**src/rtl/aes256_pkg.sv**
```systemverilog
// Shared types and constants for the AES-256 host-side controller.
package aes256_pkg;

  localparam int unsigned AES_KEY_W     = 256;
  localparam int unsigned AES_BLK_W     = 128;
  localparam int unsigned AES_BLK_BYTES = 16;

  typedef enum logic [2:0] {
    NOKEY    = 3'd0,
    KEYEXP   = 3'd1,
    READY    = 3'd2,
    LAUNCH   = 3'd3,
    WAITENC  = 3'd4,
    REQ      = 3'd5,
    WAITBYTE = 3'd6,
    OUT      = 3'd7
  } host_state_e;

  // States in which the controller is occupied with the engine.
  function automatic logic is_busy_state(input host_state_e s);
    return !((s == NOKEY) || (s == READY) || (s == OUT));
  endfunction

  // States that wait on an engine response and are guarded by the timeout.
  function automatic logic is_wait_state(input host_state_e s);
    return (s == KEYEXP) || (s == WAITENC) || (s == WAITBYTE);
  endfunction

endpackage

```
**src/rtl/aes256_byte_collector.sv**
```systemverilog
// Reassembles the 16 ciphertext bytes (most significant first) into one block.
module aes256_byte_collector
  import aes256_pkg::*;
(
  input  logic                 clk,
  input  logic                 rst,
  input  logic                 clear,
  input  logic                 shift,
  input  logic [7:0]           byte_in,
  output logic [AES_BLK_W-1:0] data,
  output logic                 last
);

  logic [AES_BLK_W-1:0] shift_d, shift_q;
  logic [3:0]           cnt_d, cnt_q;

  // Next shift-register contents and byte count; clear wins over shift.
  always_comb begin
    shift_d = shift_q;
    cnt_d   = cnt_q;
    if (clear) begin
      shift_d = '0;
      cnt_d   = 4'd0;
    end else if (shift) begin
      shift_d = {shift_q[AES_BLK_W-9:0], byte_in};
      cnt_d   = cnt_q + 4'd1;
    end else begin
      shift_d = shift_q;
      cnt_d   = cnt_q;
    end
  end

  // Collector state registers.
  always_ff @(posedge clk or negedge rst) begin
    if (!rst) begin
      shift_q <= '0;
      cnt_q   <= 4'd0;
    end else begin
      shift_q <= shift_d;
      cnt_q   <= cnt_d;
    end
  end

  assign data = shift_q;
  // The byte being shifted while this is high completes the block.
  assign last = (cnt_q == 4'(AES_BLK_BYTES - 1));

endmodule

```
**src/rtl/aes256_host_ctrl.sv**
```systemverilog
// Requester-side controller for the AES-256 loading engine: key load,
// block launch, byte-by-byte ciphertext readout and stream hand-off.
module aes256_host_ctrl
  import aes256_pkg::*;
#(
  parameter int unsigned TIMEOUT_CYCLES = 1023,
  parameter int unsigned CNT_W          = 10
) (
  input  logic                 clk,
  input  logic                 rst,
  input  logic                 cfg_key_load,
  input  logic [AES_KEY_W-1:0] cfg_key,
  output logic                 key_loaded,
  input  logic                 pt_valid,
  output logic                 pt_ready,
  input  logic [AES_BLK_W-1:0] pt_data,
  output logic                 ct_valid,
  input  logic                 ct_ready,
  output logic [AES_BLK_W-1:0] ct_data,
  output logic                 eng_key_expand_start,
  output logic [AES_KEY_W-1:0] eng_master_key,
  input  logic                 eng_key_ready,
  output logic                 eng_next_val_req,
  output logic [AES_BLK_W-1:0] eng_data_in,
  input  logic                 eng_enc_done,
  input  logic                 eng_next_val_ready,
  input  logic [7:0]           eng_data_out,
  output logic                 busy,
  output logic                 timeout_err
);

  host_state_e          state_d, state_q;
  logic [CNT_W-1:0]     tmo_d, tmo_q;
  logic [AES_KEY_W-1:0] key_d, key_q;
  logic [AES_BLK_W-1:0] pt_d, pt_q;
  logic                 key_loaded_d, key_loaded_q;
  logic                 terr_d, terr_q;
  logic                 kstart_q, req_q, pt_ready_q, ct_valid_q, busy_q;
  logic                 kstart_s, clr_s, shift_s, abort_s, last_s, expired_s;

  // The wait has lasted TIMEOUT_CYCLES cycles once the counter would reach it.
  assign expired_s = (tmo_q == CNT_W'(TIMEOUT_CYCLES - 1));

  aes256_byte_collector u_collector (
    .clk     (clk),
    .rst     (rst),
    .clear   (clr_s),
    .shift   (shift_s),
    .byte_in (eng_data_out),
    .data    (ct_data),
    .last    (last_s)
  );

  // Next-state logic; an engine response in the same cycle beats the timeout.
  always_comb begin
    state_d      = state_q;
    key_d        = key_q;
    pt_d         = pt_q;
    key_loaded_d = key_loaded_q;
    terr_d       = terr_q;
    kstart_s     = 1'b0;
    clr_s        = 1'b0;
    shift_s      = 1'b0;
    abort_s      = 1'b0;
    case (state_q)
      NOKEY: begin
        if (cfg_key_load) begin
          key_d    = cfg_key;
          kstart_s = 1'b1;
          terr_d   = 1'b0;
          state_d  = KEYEXP;
        end else begin
          state_d = NOKEY;
        end
      end
      KEYEXP: begin
        if (eng_key_ready) begin
          key_loaded_d = 1'b1;
          state_d      = READY;
        end else if (expired_s) begin
          abort_s = 1'b1;
        end else begin
          state_d = KEYEXP;
        end
      end
      READY: begin
        // A plaintext handshake takes priority over a simultaneous key load.
        if (pt_valid && pt_ready_q) begin
          pt_d    = pt_data;
          state_d = LAUNCH;
        end else if (cfg_key_load) begin
          key_loaded_d = 1'b0;
          key_d        = cfg_key;
          kstart_s     = 1'b1;
          terr_d       = 1'b0;
          state_d      = KEYEXP;
        end else begin
          state_d = READY;
        end
      end
      LAUNCH:  state_d = WAITENC;
      WAITENC: begin
        if (eng_enc_done) begin
          clr_s   = 1'b1;
          state_d = REQ;
        end else if (expired_s) begin
          abort_s = 1'b1;
        end else begin
          state_d = WAITENC;
        end
      end
      REQ:     state_d = WAITBYTE;
      WAITBYTE: begin
        if (eng_next_val_ready) begin
          shift_s = 1'b1;
          state_d = last_s ? OUT : REQ;
        end else if (expired_s) begin
          abort_s = 1'b1;
        end else begin
          state_d = WAITBYTE;
        end
      end
      OUT: begin
        if (ct_ready) begin
          state_d = READY;
        end else begin
          state_d = OUT;
        end
      end
      default: state_d = NOKEY;
    endcase
    // Abort drops the key and any partial ciphertext.
    if (abort_s) begin
      terr_d       = 1'b1;
      key_loaded_d = 1'b0;
      clr_s        = 1'b1;
      state_d      = NOKEY;
    end else begin
      terr_d = terr_d;
    end
  end

  // Timeout counter: restarts on every state entry, advances only while waiting.
  always_comb begin
    if (state_d != state_q) begin
      tmo_d = '0;
    end else if (is_wait_state(state_q)) begin
      tmo_d = tmo_q + CNT_W'(1);
    end else begin
      tmo_d = '0;
    end
  end

  // State, data registers and registered outputs decoded from the next state.
  always_ff @(posedge clk or negedge rst) begin
    if (!rst) begin
      state_q      <= NOKEY;
      tmo_q        <= '0;
      key_q        <= '0;
      pt_q         <= '0;
      key_loaded_q <= 1'b0;
      terr_q       <= 1'b0;
      kstart_q     <= 1'b0;
      req_q        <= 1'b0;
      pt_ready_q   <= 1'b0;
      ct_valid_q   <= 1'b0;
      busy_q       <= 1'b0;
    end else begin
      state_q      <= state_d;
      tmo_q        <= tmo_d;
      key_q        <= key_d;
      pt_q         <= pt_d;
      key_loaded_q <= key_loaded_d;
      terr_q       <= terr_d;
      kstart_q     <= kstart_s;
      req_q        <= (state_d == LAUNCH) || (state_d == REQ);
      pt_ready_q   <= (state_d == READY);
      ct_valid_q   <= (state_d == OUT);
      busy_q       <= is_busy_state(state_d);
    end
  end

  assign key_loaded           = key_loaded_q;
  assign pt_ready             = pt_ready_q;
  assign ct_valid             = ct_valid_q;
  assign eng_key_expand_start = kstart_q;
  assign eng_master_key       = key_q;
  assign eng_next_val_req     = req_q;
  assign eng_data_in          = pt_q;
  assign busy                 = busy_q;
  assign timeout_err          = terr_q;

endmodule

```
**config.mk**
```make
export PLATFORM = asap7
export DESIGN_NAME = aes256_host_ctrl
export DESIGN_NICKNAME = d
export VERILOG_FILES = /design/src/rtl/aes256_pkg.sv /design/src/rtl/aes256_byte_collector.sv /design/src/rtl/aes256_host_ctrl.sv
export SDC_FILE = /design/constraint.sdc
export NUM_CORES = 1
export LEC_CHECK = 0
export ABC_AREA = 0
export BUFFER_PORTS_ARGS = -buffer_cell BUFx4_ASAP7_75t_R
export CORE_AREA = 1 1 30.6 30.8
export CORNER = TC
export CTS_BUF_LIST = BUFx4_ASAP7_75t_R
export DETAILED_ROUTE_END_ITERATION = 6
export DIE_AREA = 0 0 31.6 31.8
export PLACE_DENSITY_LB_ADDON = 0.08
export SYNTH_ARGS = -nofsm -noshare
export SYNTH_HDL_FRONTEND = slang
export SYNTH_HIERARCHICAL = 1
export SYNTH_MINIMUM_KEEP_SIZE = 0
export SYNTH_SLANG_ARGS = --single-unit
export TNS_END_PERCENT = 30
```
**constraint.sdc**
```tcl
# times in ps, capacitances in fF
create_clock -name clk -period 490 [get_ports clk]
set_clock_uncertainty 20 [all_clocks]
set_input_delay 49 -clock clk [delete_from_list [all_inputs] [get_ports clk]]
set_output_delay 49 -clock clk [all_outputs]
set_load 10 [all_outputs]
```
**asap7_excerpts/config.mk**
```make
# Some lines of asap7/config.mk
# The design's config.mk overrides what is set with ?=.
export DONT_USE_CELLS          = *x1p*_ASAP7* *xp*_ASAP7*
export DONT_USE_CELLS          += SDF* ICG*
export IO_PLACER_H             ?= M4
export IO_PLACER_V             ?= M5
export MIN_ROUTING_LAYER       ?= M2
export MIN_CLK_ROUTING_LAYER   ?= M4
export MAX_ROUTING_LAYER       ?= M7
```
**asap7_excerpts/tech.lef**
```lef
# Some lines of asap7/lef/asap7_tech_1x_201209.lef
LAYER M2
  TYPE ROUTING ;
  DIRECTION HORIZONTAL ;
  WIDTH 0.018 ;
  PITCH 0.045 0.036 ;
END M2
LAYER M3
  TYPE ROUTING ;
  DIRECTION VERTICAL ;
  PITCH 0.036 ;
  WIDTH 0.018 ;
END M3
LAYER M4
  TYPE ROUTING ;
  DIRECTION HORIZONTAL ;
  PITCH 0.048 ;
  WIDTH 0.024 ;
END M4
LAYER M5
  TYPE ROUTING ;
  DIRECTION VERTICAL ;
  PITCH 0.048 ;
  WIDTH 0.024 ;
END M5
LAYER M6
  TYPE ROUTING ;
  DIRECTION HORIZONTAL ;
  PITCH 0.064 ;
  WIDTH 0.032 ;
END M6
LAYER M7
  TYPE ROUTING ;
  DIRECTION VERTICAL ;
  PITCH 0.064 ;
  WIDTH 0.032 ;
  TYPE ROUTING ;
  DIRECTION VERTICAL ;
END M7
# Some lines of asap7/lef/asap7sc7p5t_28_R_1x_220121a.lef
SITE asap7sc7p5t
  CLASS CORE ;
  SIZE 0.054 BY 0.270 ;
END asap7sc7p5t
```
**asap7_excerpts/setRC.tcl**
```tcl
# Some lines of asap7/setRC.tcl
# Resistance in kohm and capacitance in fF, per um of wire. Final timing uses extracted values instead.
set_layer_rc -layer M2 -resistance 4.62311E-02 -capacitance 1.84542E-01
set_layer_rc -layer M3 -resistance 3.63251E-02 -capacitance 1.53955E-01
set_layer_rc -layer M4 -resistance 2.03083E-02 -capacitance 1.89434E-01
set_layer_rc -layer M5 -resistance 1.93005E-02 -capacitance 1.71593E-01
set_layer_rc -layer M6 -resistance 1.18619E-02 -capacitance 1.76146E-01
set_layer_rc -layer M7 -resistance 1.25311E-02 -capacitance 1.47030E-01
set_wire_rc -signal -resistance 3.23151E-02 -capacitance 1.73323E-01
set_wire_rc -clock -resistance 5.13971E-02 -capacitance 1.44549E-01
```
**asap7_excerpts/cells.lib**
```liberty
/* Parts of the Liberty data used for synthesis and timing (excerpt, values as in the source).
   Cells: for some kinds of gate, the type with the most total area after synthesis. Some cells of
   the worst setup path after layout are included. Delay tables are given for some arcs of that
   path, cut to the rows and columns near its slews and loads. Of an arc's conditions, only those
   that set its delay on the path are kept. All files have the units and conditions of the first.
   Other cells, attributes and tables are omitted. */
/* asap7/lib/NLDM/asap7sc7p5t_AO_RVT_TT_nldm_211120.lib.gz */
library (asap7sc7p5t_AO_RVT_TT_nldm_211120) {
  delay_model : table_lookup;
  capacitive_load_unit (1,ff);
  leakage_power_unit : "1pW";
  time_unit : "1ps";
  voltage_unit : "1V";
  nom_temperature : 25;
  nom_voltage : 0.7;
  operating_conditions (PVT_0P7V_25C) {
    process : 1;
    temperature : 25;
    voltage : 0.7;
  }
  lu_table_template (delay_template_7x7_x1) {
    variable_1 : input_net_transition;
    variable_2 : total_output_net_capacitance;
  }
  cell (AO21x1_ASAP7_75t_R) {
    area : 0.08748;
    leakage_power () {
      value : 121.333;
    }
    pin (Y) {
      direction : output;
      function : "(A1 * A2) + (B)";
      max_capacitance : 46.08;
      timing () {
        related_pin : "B";
        timing_sense : positive_unate;
        timing_type : combinational;
        when : "(!A1 * A2)";
        cell_fall (delay_template_7x7_x1) {
          index_1 ("40, 80");
          index_2 ("0.72, 1.44");
          values ( \
            "28.9417, 32.0751", \
            "35.149, 38.4277" \
          );
        }
      }
    }
    pin (A1) {
      direction : input;
      capacitance : 0.556025;
    }
    pin (A2) {
      direction : input;
      capacitance : 0.57002;
    }
    pin (B) {
      direction : input;
      capacitance : 0.570737;
    }
  }
}
/* asap7/lib/NLDM/asap7sc7p5t_INVBUF_RVT_TT_nldm_220122.lib.gz */
library (asap7sc7p5t_INVBUF_RVT_TT_nldm_211120) {
  lu_table_template (delay_template_7x7_x1) {
    variable_1 : input_net_transition;
    variable_2 : total_output_net_capacitance;
  }
  cell (BUFx2_ASAP7_75t_R) {
    area : 0.0729;
    pin (Y) {
      direction : output;
      function : "A";
      max_capacitance : 92.16;
      timing () {
        related_pin : "A";
        timing_sense : positive_unate;
        timing_type : combinational;
        cell_fall (delay_template_7x7_x1) {
          index_1 ("10, 20");
          index_2 ("1.44, 2.88");
          values ( \
            "20.1543, 23.2247", \
            "23.8343, 26.8191" \
          );
        }
      }
    }
    pin (A) {
      direction : input;
      capacitance : 0.534279;
    }
  }
  cell (INVx1_ASAP7_75t_R) {
    area : 0.04374;
    leakage_power () {
      value : 51.1588;
    }
    pin (Y) {
      direction : output;
      function : "!A";
      max_capacitance : 46.08;
    }
    pin (A) {
      direction : input;
      capacitance : 0.619928;
    }
  }
}
/* asap7/lib/NLDM/asap7sc7p5t_SEQ_RVT_TT_nldm_220123.lib */
library (asap7sc7p5t_SEQ_RVT_TT_nldm_220123) {
  lu_table_template (delay_template_7x7) {
    variable_1 : input_net_transition;
    variable_2 : total_output_net_capacitance;
  }
  cell (DFFASRHQNx1_ASAP7_75t_R) {
    area : 0.37908;
    leakage_power () {
      value : 288.555;
    }
    pin (QN) {
      direction : output;
      function : "IQN";
      max_capacitance : 46.08;
      timing () {
        related_pin : "CLK";
        timing_sense : non_unate;
        timing_type : rising_edge;
        cell_fall (delay_template_7x7) {
          index_1 ("10, 20");
          index_2 ("5.76, 11.52, 23.04");
          values ( \
            "82.3745, 103.994, 142.767", \
            "85.7377, 107.359, 146.133" \
          );
        }
      }
    }
    pin (CLK) {
      direction : input;
      capacitance : 0.462899;
    }
    pin (D) {
      direction : input;
      capacitance : 0.561679;
    }
    pin (RESETN) {
      direction : input;
      capacitance : 0.73979;
    }
    pin (SETN) {
      direction : input;
      capacitance : 1.07945;
    }
    ff (IQN,IQNN) {
      clear : "!SETN";
      clocked_on : "CLK";
      next_state : "!D";
      preset : "!RESETN";
    }
  }
}
/* asap7/lib/NLDM/asap7sc7p5t_SIMPLE_RVT_TT_nldm_211120.lib.gz */
library (asap7sc7p5t_SIMPLE_RVT_TT_nldm_211120) {
  lu_table_template (delay_template_7x7_x1) {
    variable_1 : input_net_transition;
    variable_2 : total_output_net_capacitance;
  }
  cell (AND3x1_ASAP7_75t_R) {
    area : 0.08748;
    pin (Y) {
      direction : output;
      function : "(A * B * C)";
      max_capacitance : 46.08;
      timing () {
        related_pin : "C";
        timing_sense : positive_unate;
        timing_type : combinational;
        cell_rise (delay_template_7x7_x1) {
          index_1 ("5, 10, 20, 40");
          index_2 ("2.88, 5.76");
          values ( \
            "33.5195, 45.324", \
            "34.4878, 46.3021", \
            "36.2138, 48.0218", \
            "39.3041, 51.1692" \
          );
        }
      }
    }
    pin (A) {
      direction : input;
      capacitance : 0.589755;
    }
    pin (B) {
      direction : input;
      capacitance : 0.553015;
    }
    pin (C) {
      direction : input;
      capacitance : 0.55229;
    }
  }
  cell (NAND2x2_ASAP7_75t_R) {
    area : 0.1458;
    pin (Y) {
      direction : output;
      function : "(!A) + (!B)";
      max_capacitance : 92.16;
      timing () {
        related_pin : "B";
        timing_sense : negative_unate;
        timing_type : combinational;
        cell_rise (delay_template_7x7_x1) {
          index_1 ("5, 10, 20");
          index_2 ("1.44, 2.88, 5.76");
          values ( \
            "8.55846, 11.6375, 17.5814", \
            "10.295, 13.3457, 19.2224", \
            "13.4508, 16.9193, 22.8014" \
          );
        }
      }
    }
    pin (A) {
      direction : input;
      capacitance : 1.92205;
    }
    pin (B) {
      direction : input;
      capacitance : 2.03952;
    }
  }
  cell (NOR2x1_ASAP7_75t_R) {
    area : 0.08748;
    pin (Y) {
      direction : output;
      function : "(!A * !B)";
      max_capacitance : 46.08;
      timing () {
        related_pin : "B";
        timing_sense : negative_unate;
        timing_type : combinational;
        cell_fall (delay_template_7x7_x1) {
          index_1 ("160, 320");
          index_2 ("0.72, 1.44");
          values ( \
            "26.9752, 34.8514", \
            "36.3657, 47.0843" \
          );
        }
      }
    }
    pin (A) {
      direction : input;
      capacitance : 1.00136;
    }
    pin (B) {
      direction : input;
      capacitance : 1.01718;
    }
  }
  cell (OR2x2_ASAP7_75t_R) {
    area : 0.08748;
    pin (Y) {
      direction : output;
      function : "(A) + (B)";
      max_capacitance : 92.16;
      timing () {
        related_pin : "B";
        timing_sense : positive_unate;
        timing_type : combinational;
        cell_rise (delay_template_7x7_x1) {
          index_1 ("10, 20, 40");
          index_2 ("1.44, 2.88");
          values ( \
            "19.582, 23.0386", \
            "22.9323, 26.2979", \
            "28.5069, 31.9444" \
          );
        }
      }
    }
    pin (A) {
      direction : input;
      capacitance : 0.506717;
    }
    pin (B) {
      direction : input;
      capacitance : 0.520764;
    }
  }
}
```
* The excerpt's cells in the synthesized netlist
** Cells by type
- DFFASRHQNx1 :: count 536, total area 203.187 µm²
- AO21x1 :: count 385, total area 33.680 µm²
- INVx1 :: count 529, total area 23.138 µm²
- NOR2x1 :: count 261, total area 22.832 µm²
- BUFx2 :: count 72, total area 5.249 µm²
- AND3x1 :: count 15, total area 1.312 µm²
- OR2x2 :: count 3, total area 0.262 µm²
- NAND2x2 :: count 1, total area 0.146 µm²
- other types (21) :: count 502, total area 53.188 µm²
- total :: count 2304, total area 342.994 µm²

* Slew, load and delay along the final worst setup path
With extracted wires. A load is pins plus wire; the timer also models wire resistance, so a delay can differ from the table's value at that load.
** Launch
- Kind :: register -> register
- Launch clock arrival :: 109.3 ps
** Arc by arc
- DFFASRHQNx1 :: pins CLK -> QN, edge in and out rise -> fall, wire delay to the input 0.0 ps, input transition 16.6 ps, load 5.79 fF, arc delay 84.5 ps
- AND2x4 :: pins B -> Y, edge in and out fall -> fall, wire delay to the input 0.4 ps, input transition 57.8 ps, load 3.93 fF, arc delay 34.9 ps
- NAND2x2 :: pins B -> Y, edge in and out fall -> rise, wire delay to the input 0.4 ps, input transition 13.4 ps, load 4.90 fF, arc delay 18.5 ps
- OR2x2 :: pins B -> Y, edge in and out rise -> rise, wire delay to the input 0.2 ps, input transition 32.3 ps, load 1.81 fF, arc delay 27.2 ps
- AND3x1 :: pins C -> Y, edge in and out rise -> rise, wire delay to the input 0.1 ps, input transition 13.7 ps, load 5.71 fF, arc delay 46.2 ps
- BUFx24 :: pins A -> Y, edge in and out rise -> rise, wire delay to the input 1.3 ps, input transition 57.3 ps, load 10.38 fF, arc delay 37.6 ps
- BUFx24 :: pins A -> Y, edge in and out rise -> rise, wire delay to the input 3.6 ps, input transition 17.8 ps, load 132.15 fF, arc delay 32.2 ps
- NOR2x1 :: pins B -> Y, edge in and out rise -> fall, wire delay to the input 134.7 ps, input transition 422.6 ps, load 1.19 fF, arc delay 50.5 ps
- AO21x1 :: pins B -> Y, edge in and out fall -> fall, wire delay to the input 0.2 ps, input transition 63.3 ps, load 0.75 fF, arc delay 32.7 ps
- BUFx2 :: pins A -> Y, edge in and out fall -> fall, wire delay to the input 0.1 ps, input transition 18.6 ps, load 1.23 fF, arc delay 22.8 ps
** End of the path
- Data arrival time :: 637.6 ps
- Required time :: 570.5 ps
- Setup slack :: -67.1 ps

==> flow_summary_export.csv <==
group,metric,value,unit
run_status,outcome,"complete, but fails checks",
run_status,violations,"slew limit, setup timing",
global_route,busiest_layer,"M2",
global_route,grt_pass1_vias,28751,
placed_design,pre_cts_slack,86.9,ps
synthesis,ys_ff_latch,536,
min_path,hold_path.class,"primary input to asynchronous set/reset pin",
sta,drv_slew,87,
detailed_routing,drt_wl_total,12200,um
finish,final_cell_mix,"BUFx2 (1481), BUFx4 (1070), DFFASRHQNx1 (536), TIEHIx1 (536), INVx1 (529)",
setup_path,crit_family,"simple AND/OR/NAND/NOR gates",
sta,setup_viol,38,
clock_tree,cts_buffers,97,
global_route,grt.overflow.total,0,
sta,fin_setup_tns,-1468,ps
finish,final_common_cell,"BUFx2",
detailed_routing,vias,33423,
finish,fill_cells,4286,
clock_tree,clockBufferDepth,3,
clock_tree,clk_pin_slew,19,ps
finish,num_antenna_cells,0,
sta,period_minus_slack,557,ps
setup_path,critPathBufInv,3,
sta,worstMarginPinSlew,423,ps
setup_path,cp_cell_sequence,"AND2x4 -> NAND2x2 -> OR2x2 -> AND3x1 -> BUFx24 -> BUFx24 -> NOR2x1 -> AO21x1 -> BUFx2",
synthesis,synth_area_leaders,"DFFASRHQNx1 (59%), AO21x1 (9.8%), INVx1 (6.7%), NOR2x1 (6.7%), OA211x2 (4.4%)",
detailed_routing,wl_per_cell,2.19,um
clock_tree,cts_tree,"done",
sta,rsz0062_at_grt,"false",
synthesis,synthDominantCellAreaShare,59.2,%
placed_design,place_hpwl,8250,um
detailed_routing,remaining_drc_errors,0,
detailed_routing,drtPass1Iterations,4,
detailed_routing,drt_iter0_drc,783,
power,vdd_drop_max,4280,uV
synthesis,syn-cell-area,343,um^2
detailed_routing,vias_per_cell,5.99,
floorplan,die_h,31.8,um
global_route,track_usage,13.2,%
clock_tree,cts_sinks,536,
clock_tree,insertion_delay,112,ps
setup_path,cp-start-kind,"flop",
floorplan,die_w,31.6,um
global_route,grt_use_m3,25.2,%
sta,fmax,1.80,GHz
synthesis,synth.avg_cell_area,0.149,um^2
synthesis,yosys.area.top_type,"DFFASRHQNx1",
placed_design,dp_cells,3931,
placed_design,io_buffer_count,918,
synthesis,ys_seq_area_share,59.2,%
floorplan,die_area,1000,um^2
job,drv_cap,0,
global_route,grt_max_degree,151,
detailed_routing,antenna_left,0,
clock_tree,clockRootBuffer,"BUFx4",
global_route,grt_use_m4,8.77,%
synthesis,syn_inst,2304,
sta,slew_headroom,-32.1,%
placed_design,place.gp.congestion,0.610,
sta,finalHoldViolCount,0,
setup_path,cp_max_fo,142,
floorplan,row_count,110,
global_route,grtUsagem2,25.2,%
setup_path,cp-end-kind,"flop",
finish,stdcell_count,5582,
clock_tree,htree_levels,3,
power,power_density,14900,nW/um^2
floorplan,top_level_ports,919,
setup_path,crit_path_frequent_cell,"BUFx24",
setup_path,cp_slowest_cell,"DFFASRHQNx1",
global_route,grt_pass1_wl,16500,um
sta,fin_crit_sh,114,%
finish,syn_to_final_growth,69.9,%
setup_path,path_class,"flop to flop",
floorplan,initial_utilization,39.1,%
setup_path,cp.arrival,638,ps
finish,drive_gt1_share,54.3,%
synthesis,yosysUniqueCellTypes,29,
power,power_leakage,467,nW
setup_path,crit_required,570,ps
floorplan,core_area,877,um^2
finish,finalNetCount,5637,
sta,whs,4.72,ps
sta,fin_ws,-67.1,ps
setup_path,critPathMaxStageDelay,85,ps
synthesis,ys_warn_count,33,
-- worst min-delay path, delay by kind of cell --
family                 cells  cell delay [ps]
buffers and inverters      5              111
-- state kept, by name, summed over array words and instances, names as in the netlist, 3 cells and up --
name / cells
tmo_q: 10
eng_data_in: 128
u_collector/cnt_q: 4
eng_master_key: 256
u_collector/data: 128
state_q: 3
-- metal layers --
layer,up-vias,wire (um)
M7,-,0
M1,12355,-
M5,10,810
M4,705,1890
M6,4,12
M2,17726,3660
M3,2623,5840
-- metrics by stage --
step	cell area, um^2	util, %	total power, mW
after detailed placement	458	52.2	7.04
after global placement	458	52.2	7.01
after global routing	583	66.4	8.91
final	583	66.4	8.68
after CTS	534	60.9	8.54
after floorplan	366	-	5.76
-- kinds of logic after synthesis --
family	count (synthesis)	share of synthesized area (%)
compound gates	532	14.8
xor+xnor	5	0.234
buf+inv	662	11.2
flops	536	59.2
other cells	2	0.0255
simple gates	567	14.5
-- layout make-up --
type / instances / area (um^2) / share of cell area [%]
Timing Repair Buffer: 2429 / 207 / 35.5
Sequential cell: 536 / 203 / 34.9
Multi-Input combinational cell: 1104 / 101 / 17.4
Tie cell: 536 / 23.4 / 4.02
Inverter: 533 / 23.4 / 4.01
Clock buffer: 153 / 15.6 / 2.68
Tap cell: 276 / 8.05 / 1.38
Clock inverter: 15 / 0.889 / 0.153
-- what timing repair did --
action,4_1_cts,5_1_grt
hold endpoints to repair,521,403
setup buffers,0,0
hold buffers,821,661
-- where the power goes --
part | internal (mW) | total [mW] | switching, mW
clock network | 0.557 | 1.04 | 0.488
logic | 2.07 | 5.30 | 3.22
registers | 1.96 | 2.34 | 0.379
-- path summary, 6_finish.rpt --
check / startpoint / to / slack (ps) / cells after the start
hold reg to reg: timeout_err / timeout_err / 38 / 1
max in group asynchronous: rst / tmo_q[3] / 359 / 6
min in group clk: pt_data[69] / eng_data_in[69] / 11 / 6
hold / removal: rst / u_collector/data[112] / 5 / 5
setup / recovery: state_q[0] / eng_master_key[49] / -67 / 9
setup reg to reg: state_q[0] / eng_master_key[49] / -67 / 9
-- synthesized netlist by cell type (all sizes together) --
cell,n
AND2,135
AND3,15
AND4,2
AO21,385
AO32,1
AOI21,1
AOI211,1
BUF,129
DFFASRHQN,536
INV,533
NAND2,134
NOR2,261
OA21,8
OA211,130
OAI21,6
OR2,3
OR3,9
OR4,7
OR5,1
TIEHI,2
XNOR2,1
XOR2,4
Power figures use the tool's default switching activity.
